`src/rtl/bram_snapshot_ctrl.sv`:
```
// Snapshot capture controller: records 2**ADDR_WIDTH valid samples into an external BRAM after a trigger, then serves random-access readout.
// Optional trigger timestamp (trig_time) when BRAM_SNAPSHOT_TSTAMP_EN is defined.
module bram_snapshot_ctrl #(
  parameter int DATA_WIDTH = 32,
  parameter int ADDR_WIDTH = 4
) (
  input  logic                  clk,
  input  logic                  rst,
  input  logic                  arm,
  input  logic                  trig,
  input  logic [DATA_WIDTH-1:0] din,
  input  logic                  din_valid,
  output logic                  busy,
  output logic                  done,
  output logic [ADDR_WIDTH:0]   count,
  input  logic                  rd_en,
  input  logic [ADDR_WIDTH-1:0] rd_addr,
  output logic [DATA_WIDTH-1:0] rd_data,
  output logic                  rd_valid,
`ifdef BRAM_SNAPSHOT_TSTAMP_EN
  output logic [31:0]           trig_time,
`endif
  output logic                  bram_wr,
  output logic [ADDR_WIDTH-1:0] bram_addr,
  output logic [DATA_WIDTH-1:0] bram_din,
  input  logic [DATA_WIDTH-1:0] bram_dout
);

  typedef enum logic [1:0] {
    IDLE    = 2'd0,
    ARMED   = 2'd1,
    CAPTURE = 2'd2,
    DONE    = 2'd3
  } state_t;

  // count value at which the next accepted sample is the final one
  localparam logic [ADDR_WIDTH:0] LAST_IDX = {1'b0, {ADDR_WIDTH{1'b1}}};

  state_t                  state_reg, state_next;
  logic [ADDR_WIDTH:0]     count_reg, count_next;
  logic                    bram_wr_reg, bram_wr_next;
  logic [ADDR_WIDTH-1:0]   bram_addr_reg, bram_addr_next;
  logic [DATA_WIDTH-1:0]   bram_din_reg, bram_din_next;
  logic                    rd_pend_reg, rd_pend_next;
  logic                    rd_valid_reg;
  logic                    trig_accept;

  always_ff @(posedge clk) begin
    if (rst) begin
      state_reg     <= IDLE;
      count_reg     <= '0;
      bram_wr_reg   <= 1'b0;
      bram_addr_reg <= '0;
      bram_din_reg  <= '0;
      rd_pend_reg   <= 1'b0;
      rd_valid_reg  <= 1'b0;
    end else begin
      state_reg     <= state_next;
      count_reg     <= count_next;
      bram_wr_reg   <= bram_wr_next;
      bram_addr_reg <= bram_addr_next;
      bram_din_reg  <= bram_din_next;
      rd_pend_reg   <= rd_pend_next;
      // the read pipeline completes regardless of later state changes
      rd_valid_reg  <= rd_pend_reg;
    end
  end

  always_comb begin
    state_next     = state_reg;
    count_next     = count_reg;
    bram_wr_next   = 1'b0;
    bram_addr_next = bram_addr_reg;
    bram_din_next  = bram_din_reg;
    rd_pend_next   = 1'b0;
    trig_accept    = 1'b0;
    case (state_reg)
      IDLE, DONE: begin
        if (arm) begin
          state_next = ARMED;
          count_next = '0;
        end else if (rd_en) begin
          bram_addr_next = rd_addr;
          rd_pend_next   = 1'b1;
        end
      end
      ARMED: begin
        if (arm) begin
          count_next = '0;
        end else if (trig && din_valid) begin
          bram_wr_next   = 1'b1;
          bram_addr_next = '0;
          bram_din_next  = din;
          count_next     = {{ADDR_WIDTH{1'b0}}, 1'b1};
          state_next     = CAPTURE;
          trig_accept    = 1'b1;
        end
      end
      CAPTURE: begin
        if (arm) begin
          state_next = ARMED;
          count_next = '0;
        end else if (din_valid) begin
          bram_wr_next   = 1'b1;
          bram_addr_next = count_reg[ADDR_WIDTH-1:0];
          bram_din_next  = din;
          count_next     = count_reg + 1'b1;
          if (count_reg == LAST_IDX) state_next = DONE;
        end
      end
      default: state_next = IDLE;
    endcase
  end

`ifdef BRAM_SNAPSHOT_TSTAMP_EN
  logic [31:0] cyc_reg;
  logic [31:0] trig_time_reg;

  always_ff @(posedge clk) begin
    if (rst) begin
      cyc_reg       <= '0;
      trig_time_reg <= '0;
    end else begin
      cyc_reg <= cyc_reg + 32'd1;
      if (trig_accept) trig_time_reg <= cyc_reg;
    end
  end

  assign trig_time = trig_time_reg;
`else
  logic unused_trig_accept;
  assign unused_trig_accept = trig_accept;
`endif

  assign busy      = (state_reg == ARMED) || (state_reg == CAPTURE);
  assign done      = (state_reg == DONE);
  assign count     = count_reg;
  assign rd_data   = bram_dout;
  assign rd_valid  = rd_valid_reg;
  assign bram_wr   = bram_wr_reg;
  assign bram_addr = bram_addr_reg;
  assign bram_din  = bram_din_reg;

endmodule
```
`config.mk`:
```
export PLATFORM = ihp-sg13g2
export DESIGN_NAME = bram_snapshot_ctrl
export DESIGN_NICKNAME = d
export VERILOG_FILES = /design/src/rtl/bram_snapshot_ctrl.sv
export SDC_FILE = /design/constraint.sdc
export NUM_CORES = 1
export LEC_CHECK = 0
export ABC_AREA = 1
export BUFFER_PORTS_ARGS = -buffer_cell sg13g2_buf_2
export CORE_MARGIN = 20
export CORE_UTILIZATION = 46
export CTS_CLUSTER_SIZE = 7
export DETAILED_ROUTE_END_ITERATION = 6
export HOLD_SLACK_MARGIN = 0.03
export PLACE_DENSITY = 0.89
export SETUP_SLACK_MARGIN = 0.5
export SLEW_MARGIN = 5
export SYNTH_ARGS = -nofsm -noshare
export SYNTH_HDL_FRONTEND = slang
export SYNTH_SLANG_ARGS = --single-unit
```
`constraint.sdc`:
```
create_clock -name clk -period 1.2 [get_ports clk]
set_input_delay 0 -clock clk [delete_from_list [all_inputs] [get_ports clk]]
set_output_delay 0 -clock clk [all_outputs]
set_load 0.05 [all_outputs]
```
* Word level (Yosys, flattened, before mapping)
Index checks and enable logic that the tools add are counted.
W data, S select, Z words.
** Storage, ports and cells
- Register bits after elaboration :: 46
- Logic and storage cells :: 64
** Operators by class
- Add/sub/neg operators :: 1
- Eq/ne operators :: 14
- Multiplexer cells :: 31
- Bitwise logic cells :: 1
- Reductions and logical operators :: 10
** Operators by type and width (count)
- $mux W32 :: 4
- $pmux W32 S2 :: 1
- $mux W5 :: 5
- $mux W4 :: 6
- $pmux W5 S3 :: 1
- $ne A2 B2 Y1 const B :: 7
- $mux W2 :: 6
- $pmux W4 S3 :: 1
- $reduce_and A5 Y1 :: 2
- $ne A3 B3 Y1 const B :: 3
- $pmux W2 S3 :: 1
- $reduce_and A6 Y1 :: 1
- $add A5 B1 Y5 const B :: 1
- $eq A5 B4 Y1 const B :: 1
- $mux W1 :: 5
- $eq A2 B2 Y1 const B :: 2
- $reduce_and A3 Y1 :: 1
- $reduce_or A3 Y1 :: 1
- $eq A2 B1 Y1 const B :: 1
- $logic_not A2 Y1 :: 1
- $pmux W1 S2 :: 1
- $reduce_bool A2 Y1 :: 1
- $reduce_or A2 Y1 :: 1
- $logic_and A1 B1 Y1 :: 1
- other kinds (2) :: 2

* Longest topological paths before layout
Gate-level depths: netlist of run 1.
- Depth in word-level cells :: 5
- Depth in mapped cells :: 9
- Gate-level depth less buffers :: 8

* Least setup slack after synthesis of run 1
No wires, ideal clock.
- Path kind :: register to register
- Start point :: register count_reg[0], in the netlist count[0]
- End point :: register state_reg[1]
- Setup time :: 0.123 ns
- Arrival :: 0.914 ns
- Data required time :: 1.077 ns
- Setup slack :: 0.163 ns
- Cell stages (with the launch flop) :: 7
- Buffers on the path :: 0
- Path through :: dfrbpq_1 nand2_1 nor2_1 nand3_1 nand2_1 nand3b_1 a21oi_1
** Between the ends
- Cells in the longest elaborated chain, start to end :: 3
** RTL lines
- start: declaration :: line 40 : logic [ADDR_WIDTH:0] count_reg, count_next;
- start signal: assignment :: line 59 : count_reg <= count_next;
- $eq A5 B4 Y1 :: line 108 : if (count_reg == LAST_IDX) state_next = DONE;
- $ne A3 B3 Y1 (no source line)
- $reduce_and A5 Y1 (no source line)
- end signal: assignment :: line 58 : state_reg <= state_next;
- end: declaration :: line 39 : state_t state_reg, state_next;
Every way passes these cells.
A chain may end at the register's enable or synchronous reset.

* Final worst setup path of run 1
- Start point :: register state_reg[0]
- End point :: register bram_addr_reg[0], in the netlist bram_addr[0]
** Between the ends
- Cells in the longest elaborated chain, start to end :: 4
- Elaborated cells on any way between the ends :: 13
- Those cells by class :: 9 x eq/ne; 1 x mux; 3 x reduce/logical
** RTL lines
- $eq A2 B2 Y1 / $logic_not A2 Y1 (equally long branches) :: line 77 : case (state_reg)
- $reduce_or A2 Y1 :: line 77
- $ne A2 B2 Y1 (no source line)
- $reduce_and A6 Y1 (no source line)
- end signal: assignment :: line 61 : bram_addr_reg <= bram_addr_next;
- end: declaration :: line 42 : logic [ADDR_WIDTH-1:0] bram_addr_reg, bram_addr_next;
Several ways; a longest one is shown, not always the timed one.

==> results of run 1 <==
[placed cells by master, fill, tap and decap left out, types with 2 or more instances in the layout]
master,count
sg13g2_buf_8,7
sg13g2_nor2_1,6
sg13g2_nand2_1,11
sg13g2_inv_2,4
sg13g2_o21ai_1,36
sg13g2_a21oi_1,20
sg13g2_nor2_2,12
sg13g2_nand3_1,5
sg13g2_tiehi,46
sg13g2_a21oi_2,24
sg13g2_dlygate4sd3_1,67
sg13g2_buf_4,9
sg13g2_inv_1,43
sg13g2_buf_1,44
sg13g2_nor3_1,2
sg13g2_buf_2,93
sg13g2_dfrbpq_1,41
sg13g2_dfrbpq_2,5
sg13g2_a22oi_1,4
sg13g2_inv_4,2
sg13g2_nand2_2,10
sg13g2_buf_16,13
[final cells by class]
class                   instances  area (um2)  share of cell area
clock inverters                 2        10.9             0.00146
tie cells                      46         334              0.0449
clock buffers                  14         167              0.0224
repair buffers                219        2980               0.400
multi-input cells             136        1400               0.188
inverters                      48         292              0.0392
flip-flops and latches         46        2260               0.304
[report_power, final]
part / total (uW) / switching, uW / internal (uW)
combinational: 1410 / 770 / 636
sequential: 2320 / 63.0 / 2250
clock: 709 / 380 / 328
total: 4430 / 1210 / 3220
[logic make-up (layout without fill, tap and decap cells)]
group / after synthesis / count (layout) / synth area share
xor+xnor: 1 / 1 / 0.00341
buf+inv: 92 / 283 / 0.170
compound gates: 84 / 84 / 0.197
simple gates: 51 / 51 / 0.0980
other cells: 1 / 46 / 0.00170
flops: 46 / 46 / 0.529
[metal layers]
| metal | share of wire | vias to the layer above |
|---|---|---|
| Metal2 | 0.61 | 1208 |
| Metal1 | - | 1308 |
| Metal4 | 0.032 | 0 |
| Metal5 | 0 | - |
| Metal3 | 0.35 | 98 |
[repair_timing]
item / in CTS / in global routing
setup buffers: 27 / 16
pin swaps: 12 / 14
hold endpoints to repair: 68 / 0
hold buffers: 67 / 0
endpoints found under the setup margin: 46 / 47
gates resized for setup: 46 / 35
[path summary, 6_finish.rpt]
path | startpoint | to | slack [ps] | cells past startpoint
setup / recovery | state_reg[0] | bram_addr[0] | 100 | 9
hold / removal | rd_addr[1] | bram_addr[1] | 50 | 5
setup reg to reg | state_reg[0] | bram_addr[0] | 100 | 9
hold reg to reg | rd_pend_reg | rd_valid | 280 | 1
[stage by stage]
stage,total power (uW),cells,utilization
after floorplan,2970,320,-
after global placement,3060,384,0.593
after detailed placement,3090,385,0.594
after CTS,4180,495,0.802
after global routing,4580,511,0.855
final,4430,511,0.855
[worst max-delay path, cell delays in order (launching register included)]
cell	delay, ps
sg13g2_dfrbpq_2	210
sg13g2_buf_1	100
sg13g2_xnor2_1	130
sg13g2_buf_2	110
sg13g2_nand2_2	30
sg13g2_nand3_1	110
sg13g2_buf_8	130
sg13g2_nor2_2	60
sg13g2_a21oi_2	30
sg13g2_nor2_1	60
==> impl_metrics.prom, run 1 <==
# TYPE chip_impl_metric gauge
chip_impl_metric{name="h-tree-depth",unit=""} 3
chip_impl_metric{name="globalRoutemetal2Util",unit=""} 0.280
chip_impl_metric{name="fin_setup_tns",unit="ps"} 0
chip_impl_metric{name="average_wire_per_standard_cell",unit="um"} 27.2
chip_impl_metric{name="drive_above_1_share",unit=""} 0.356
chip_impl_metric{name="nFillCells",unit=""} 250
chip_impl_metric{name="grt_use_total",unit=""} 0.0943
chip_impl_metric{name="post_synth_num_cell_types",unit=""} 24
chip_impl_info{name="endpoint_kind",value="flip-flop"} 1
chip_impl_info{name="hold_path.class",value="in2reg"} 1
chip_impl_metric{name="fin_crit_sh",unit=""} 0.918
chip_impl_info{name="ys.flop_type",value="sg13g2_dfrbpq_1"} 1
chip_impl_metric{name="routed_wl",unit="um"} 13900
chip_impl_metric{name="dr_total_vias",unit=""} 2614
chip_impl_metric{name="numClockSinks",unit=""} 46
chip_impl_metric{name="ys.warnings.count",unit=""} 1
chip_impl_metric{name="areal_power_density_over_the_cells",unit="nW/um2"} 596
chip_impl_metric{name="i_o_pins",unit=""} 151
chip_impl_metric{name="placed_area",unit="um2"} 5170
chip_impl_metric{name="timing.critical_path.required",unit="ps"} 1300
chip_impl_info{name="grt_busiest_layer",value="Metal2"} 1
chip_impl_metric{name="remaining_drc_errors",unit=""} 0
chip_impl_metric{name="antennaDiodeCount",unit=""} 0
chip_impl_metric{name="numCtsBuffers",unit=""} 9
chip_impl_info{name="tritoncts_clock_tree",value="built"} 1
chip_impl_metric{name="area.growth.synth_to_final",unit="%"} 74.8
chip_impl_info{name="path_class",value="reg2reg"} 1
chip_impl_metric{name="floorplan.initialDensity",unit=""} 0.489
chip_impl_metric{name="gpl.final_weighted_congestion",unit=""} 0.541
chip_impl_metric{name="first_iter_violations",unit=""} 149
chip_impl_metric{name="ys_seq_area_frac",unit=""} 0.529
chip_impl_metric{name="grt_pass1_vias",unit=""} 2503
chip_impl_metric{name="synthCells",unit=""} 275
chip_impl_metric{name="cap_violations",unit=""} 0
chip_impl_metric{name="drv_fanout",unit=""} 0
chip_impl_metric{name="antenna_left",unit=""} 0
chip_impl_info{name="synth_area_leaders",value="sg13g2_dfrbpq_1 53%, sg13g2_o21ai_1 7.7%, sg13g2_a21oi_1 6.6%"} 1
chip_impl_metric{name="rows",unit=""} 24
chip_impl_metric{name="detailedPlacementHpwl",unit="um"} 7360
chip_impl_metric{name="arrival",unit="ps"} 1210
chip_impl_metric{name="dieArea",unit="um2"} 18600
chip_impl_metric{name="yosysTopAreaCellShare",unit=""} 0.529
chip_impl_metric{name="grt_start_max_net_pins",unit=""} 9
chip_impl_metric{name="well_tap_count",unit=""} 0
chip_impl_metric{name="grt_first_pass_wirelength",unit="um"} 18700
chip_impl_info{name="synth.cells.most_frequent",value="46 x sg13g2_dfrbpq_1, 45 x sg13g2_inv_1, 36 x sg13g2_o21ai_1"} 1
chip_impl_metric{name="globalRoutemetal4Util",unit=""} 0.00180
chip_impl_metric{name="max-slew-margin-rel",unit=""} 0.902
chip_impl_metric{name="grt_util_metal3",unit=""} 0.116
chip_impl_info{name="synth_area_leader_cell",value="sg13g2_dfrbpq_1"} 1
chip_impl_metric{name="least_margin_pin_slew",unit="ps"} 245
chip_impl_metric{name="final_max_slew_violation_count",unit=""} 0
chip_impl_metric{name="metal4_wirelength",unit="um"} 448
chip_impl_metric{name="clk_pin_slew_worst_paths",unit="ps"} 50
chip_impl_metric{name="worst_hold_slack",unit="ps"} 52.2
chip_impl_metric{name="wl_metal2",unit="um"} 8510
chip_impl_metric{name="post-route-cell-area",unit="um2"} 7440
chip_impl_metric{name="synth.avg_cell_area",unit="um2"} 15.5
chip_impl_metric{name="max-vdd-ir-drop",unit="uV"} 6180
chip_impl_metric{name="postSynthRegisterBits",unit=""} 46
chip_impl_info{name="cts-root-buf",value="sg13g2_buf_4"} 1
chip_impl_metric{name="drt_first_pass_iters",unit=""} 4
chip_impl_metric{name="coreArea",unit="um2"} 8710
chip_impl_info{name="critPathLaunchType",value="flip-flop"} 1
chip_impl_metric{name="cts.path.max_buffers",unit=""} 2
chip_impl_metric{name="vias_per_std_cell",unit=""} 5.12
chip_impl_metric{name="setup_viol",unit=""} 0
chip_impl_metric{name="initial_antenna_violation_count",unit=""} 0
chip_impl_metric{name="fin_skew",unit="ps"} 5.66
chip_impl_metric{name="gr-total-overflow",unit=""} 0
chip_impl_metric{name="achievable-frequency",unit="MHz"} 908
chip_impl_info{name="grt_setup_unrepaired",value="true"} 1
chip_impl_metric{name="placement.setup.worst_slack",unit="ps"} -68.0
chip_impl_metric{name="clock_latency",unit="ps"} 230
chip_impl_info{name="result_of_the_run",value="finished clean"} 1
chip_impl_metric{name="final_hold_viol_count",unit=""} 0
chip_impl_metric{name="final_worst_slack",unit="ps"} 98.3
chip_impl_metric{name="design.final.nets",unit=""} 580
chip_impl_info{name="most_repeated_cell_in_the_gate_level_netlist_after_synthesis",value="sg13g2_dfrbpq_1"} 1
chip_impl_metric{name="power.static_leakage",unit="uW"} 0.174
chip_impl_metric{name="synth.cell_area",unit="um2"} 4260
chip_impl_metric{name="fin_crit",unit="ps"} 1100
chip_impl_metric{name="port_buffers",unit=""} 86
chip_impl_metric{name="worst-path-max-fanout",unit=""} 8
chip_impl_metric{name="number_of_flip_flops_under_the_largest_register_name",unit=""} 32
chip_impl_metric{name="metal3WireLength",unit="um"} 4930
chip_impl_metric{name="die_height",unit="um"} 136
chip_impl_metric{name="die_width",unit="um"} 136
Power figures use the tool's default switching activity.
==> inputs of run 2 (changes only) <==
--- a/config.mk
+++ b/config.mk
@@ -13,6 +13,7 @@
 export DETAILED_ROUTE_END_ITERATION = 6
 export HOLD_SLACK_MARGIN = 0.03
 export PLACE_DENSITY = 0.89
+export REMOVE_ABC_BUFFERS = 1
 export SETUP_SLACK_MARGIN = 0.5
 export SLEW_MARGIN = 5
 export SYNTH_ARGS = -nofsm -noshare
==> run 2 against run 1 <==
Against the previous run: critical path depth grew 1; utilization decreased by 2.8 points; sequential power about the same; power shrank 2.6%; fmax fell by 4.0%; via count up 17%; worst setup slack lost 46 ps; count of clock-buffer cells in the layout down 5; hold slack better by 4.8 ps; sequential share of layout area grew 0.97 points; flip-flop and latch count is the same.
==> impl_metrics.prom, run 2 (same netlist as run 1, synthesis figures left out) <==
# TYPE chip_impl_metric gauge
chip_impl_info{name="result_of_the_run",value="finished clean"} 1
chip_impl_metric{name="max-slew-margin-rel",unit=""} 0.894
chip_impl_metric{name="drive_above_1_share",unit=""} 0.334
chip_impl_metric{name="final_max_slew_violation_count",unit=""} 0
chip_impl_metric{name="h-tree-depth",unit=""} 3
chip_impl_info{name="critPathLaunchType",value="flip-flop"} 1
chip_impl_metric{name="worst_hold_slack",unit="ps"} 57.0
chip_impl_metric{name="p_int",unit="uW"} 3090
chip_impl_metric{name="gpl.final_weighted_congestion",unit=""} 0.572
chip_impl_metric{name="dieArea",unit="um2"} 18600
chip_impl_metric{name="grt_use_total",unit=""} 0.118
chip_impl_metric{name="clkPwrFrac",unit=""} 0.151
chip_impl_metric{name="areal_power_density_over_the_cells",unit="nW/um2"} 600
chip_impl_info{name="endpoint_kind",value="flip-flop"} 1
chip_impl_metric{name="dr_total_vias",unit=""} 3069
chip_impl_metric{name="grt_start_max_net_pins",unit=""} 9
chip_impl_info{name="grt_setup_unrepaired",value="true"} 1
chip_impl_metric{name="drv_fanout",unit=""} 0
chip_impl_info{name="final_common_cell",value="sg13g2_buf_2"} 1
chip_impl_metric{name="numClockSinks",unit=""} 46
chip_impl_info{name="cts-root-buf",value="sg13g2_buf_4"} 1
chip_impl_metric{name="setup_viol",unit=""} 0
chip_impl_info{name="cpMaxStageDelayCell",value="sg13g2_dfrbpq_2"} 1
chip_impl_info{name="hold_start",value="rd_addr[3]"} 1
chip_impl_metric{name="area.growth.synth_to_final",unit="%"} 69.0
chip_impl_metric{name="fin_crit_sh",unit=""} 0.956
chip_impl_info{name="timing.critical_path.cells",value="inv_4 > nand2_2 > nor2_2 > nand2b_2 > nand2_2 > buf_16 > buf_16 > buf_8 > o21ai_1 > a21oi_1"} 1
chip_impl_metric{name="rows",unit=""} 24
chip_impl_metric{name="number_of_flip_flops_under_the_largest_register_name",unit=""} 32
chip_impl_metric{name="die_width",unit="um"} 136
chip_impl_metric{name="detailedPlacementHpwl",unit="um"} 8340
chip_impl_metric{name="remaining_drc_errors",unit=""} 0
chip_impl_info{name="worstReg2RegStart",value="state_reg[1]"} 1
chip_impl_metric{name="i_o_pins",unit=""} 151
chip_impl_metric{name="least_margin_pin_slew",unit="ps"} 265
chip_impl_metric{name="placed_area",unit="um2"} 5150
chip_impl_metric{name="switching_power_share_of_the_total",unit=""} 0.284
chip_impl_metric{name="placement.setup.worst_slack",unit="ps"} -144
chip_impl_metric{name="die_height",unit="um"} 136
chip_impl_metric{name="clock_latency",unit="ps"} 230
chip_impl_metric{name="grt_pass1_vias",unit=""} 2834
chip_impl_metric{name="well_tap_count",unit=""} 0
chip_impl_metric{name="antennaDiodeCount",unit=""} 0
chip_impl_metric{name="floorplan.initialDensity",unit=""} 0.489
chip_impl_metric{name="first_iter_violations",unit=""} 370
chip_impl_metric{name="initial_antenna_violation_count",unit=""} 0
chip_impl_metric{name="arrival",unit="ps"} 1240
chip_impl_metric{name="drt_first_pass_iters",unit=""} 4
chip_impl_metric{name="fin_skew",unit="ps"} 9.27
chip_impl_metric{name="average_wire_per_standard_cell",unit="um"} 36.9
chip_impl_info{name="hold_path.class",value="in2reg"} 1
chip_impl_metric{name="numCtsBuffers",unit=""} 9
chip_impl_metric{name="power.share.sequential",unit=""} 0.538
chip_impl_metric{name="total_power",unit="uW"} 4320
chip_impl_metric{name="worst-path-max-fanout",unit=""} 5
chip_impl_metric{name="power.share.combinational",unit=""} 0.311
chip_impl_info{name="reg2reg_to",value="bram_din[0]"} 1
chip_impl_metric{name="timing.critical_path.required",unit="ps"} 1300
chip_impl_metric{name="final_worst_slack",unit="ps"} 52.6
chip_impl_metric{name="routed_wl",unit="um"} 18300
chip_impl_metric{name="switchingPower",unit="uW"} 1220
chip_impl_info{name="mostFrequentLayoutCells",value="90 x sg13g2_buf_2, 67 x sg13g2_dlygate4sd3_1, 46 x sg13g2_tiehi"} 1
chip_impl_info{name="startpoint",value="state_reg[1]"} 1
chip_impl_metric{name="final_hold_viol_count",unit=""} 0
chip_impl_metric{name="fin_crit",unit="ps"} 1150
chip_impl_metric{name="cap_violations",unit=""} 0
chip_impl_info{name="path_class",value="reg2reg"} 1
chip_impl_metric{name="cts.path.max_buffers",unit=""} 2
chip_impl_metric{name="clk_pin_slew_worst_paths",unit="ps"} 50
chip_impl_metric{name="post-route-cell-area",unit="um2"} 7200
chip_impl_metric{name="grt_first_pass_wirelength",unit="um"} 22700
chip_impl_metric{name="gr-total-overflow",unit=""} 0
chip_impl_metric{name="coreArea",unit="um2"} 8710
chip_impl_metric{name="rrSetupSlack",unit="ps"} 50
chip_impl_metric{name="vias_per_std_cell",unit=""} 6.18
chip_impl_metric{name="antenna_left",unit=""} 0
chip_impl_metric{name="max-vdd-ir-drop",unit="uV"} 7610
chip_impl_metric{name="cpPeakStageDelay",unit="ps"} 220
chip_impl_info{name="critical_path_capture_point",value="bram_din[0]"} 1
chip_impl_metric{name="design.final.nets",unit=""} 571
chip_impl_info{name="tritoncts_clock_tree",value="built"} 1
chip_impl_metric{name="port_buffers",unit=""} 86
chip_impl_metric{name="power.static_leakage",unit="uW"} 0.185
chip_impl_metric{name="ff2ff_path_depth",unit=""} 10
chip_impl_metric{name="achievable-frequency",unit="MHz"} 872
-- run 2: changes by cell type in the layout (fill, tap and decap cells not counted), sizes merged --
cell / previous run / this run
buf: 166 / 152
-- run 2: what timing repair did --
action | CTS | global route
setup endpoints to repair | 48 | 48
setup buffers | 16 | 16
hold endpoints to repair | 69 | 0
resized for setup | 45 | 35
pin swaps | 10 | 16
hold buffers | 67 | 0
-- run 2: metal layers --
| layer | vias to the layer above | global-route usage | wire length, um |
|---|---|---|---|
| Metal1 | 1281 | - | - |
| Metal2 | 1528 | 0.317 | 9150 |
| Metal3 | 254 | 0.161 | 6950 |
| Metal4 | 6 | 0.0137 | 2190 |
| Metal5 | - | 0.000596 | 35 |
-- run 2: cell type report --
class,instances,area (um2)
repair buffers,210,2820
flip-flops and latches,46,2260
fillers,264,1510
multi-input cells,136,1360
tie cells,46,334
inverters,48,279
clock buffers,9,131
clock inverters,2,10.9
-- run 2: how the worst min path moves through the flow --
stage	endpoint	slack (ps)	cells past startpoint
2_1_floorplan	rd_data[0]	0	0
3_3_place_gp	rd_data[0]	2	0
3_5_place_dp	rd_data[0]	2	0
4_1_cts	bram_wr	20	3
5_1_grt	bram_addr[3]	40	5
6_report	bram_addr[3]	60	5
-- run 2: stage by stage --
| stage | TNS, ps | util | instances |
|---|---|---|---|
| 2_1_floorplan | -5640 | - | 276 |
| 3_3_place_gp | 0 | 0.590 | 385 |
| 3_5_place_dp | -2280 | 0.592 | 387 |
| 4_1_cts | 0 | 0.785 | 481 |
| 5_1_grt | 0 | 0.826 | 497 |
| 6_report | 0 | 0.826 | 497 |
-- run 2: power groups by stage --
stage / combinational (uW) / sequential, uW / clock (uW)
final: 1340 / 2320 / 651
after global routing: 1400 / 2330 / 700
after CTS: 1140 / 2310 / 625
after detailed placement: 747 / 2330 / 0
after global placement: 726 / 2330 / 0
after floorplan: 281 / 2520 / 0
-- run 2: worst max-delay path: cells and delay by family (launching register included) --
family | cells | cell delay (ps)
compound gates | 2 | 180
buf+inv | 4 | 280
flops | 1 | 220
simple gates | 4 | 350
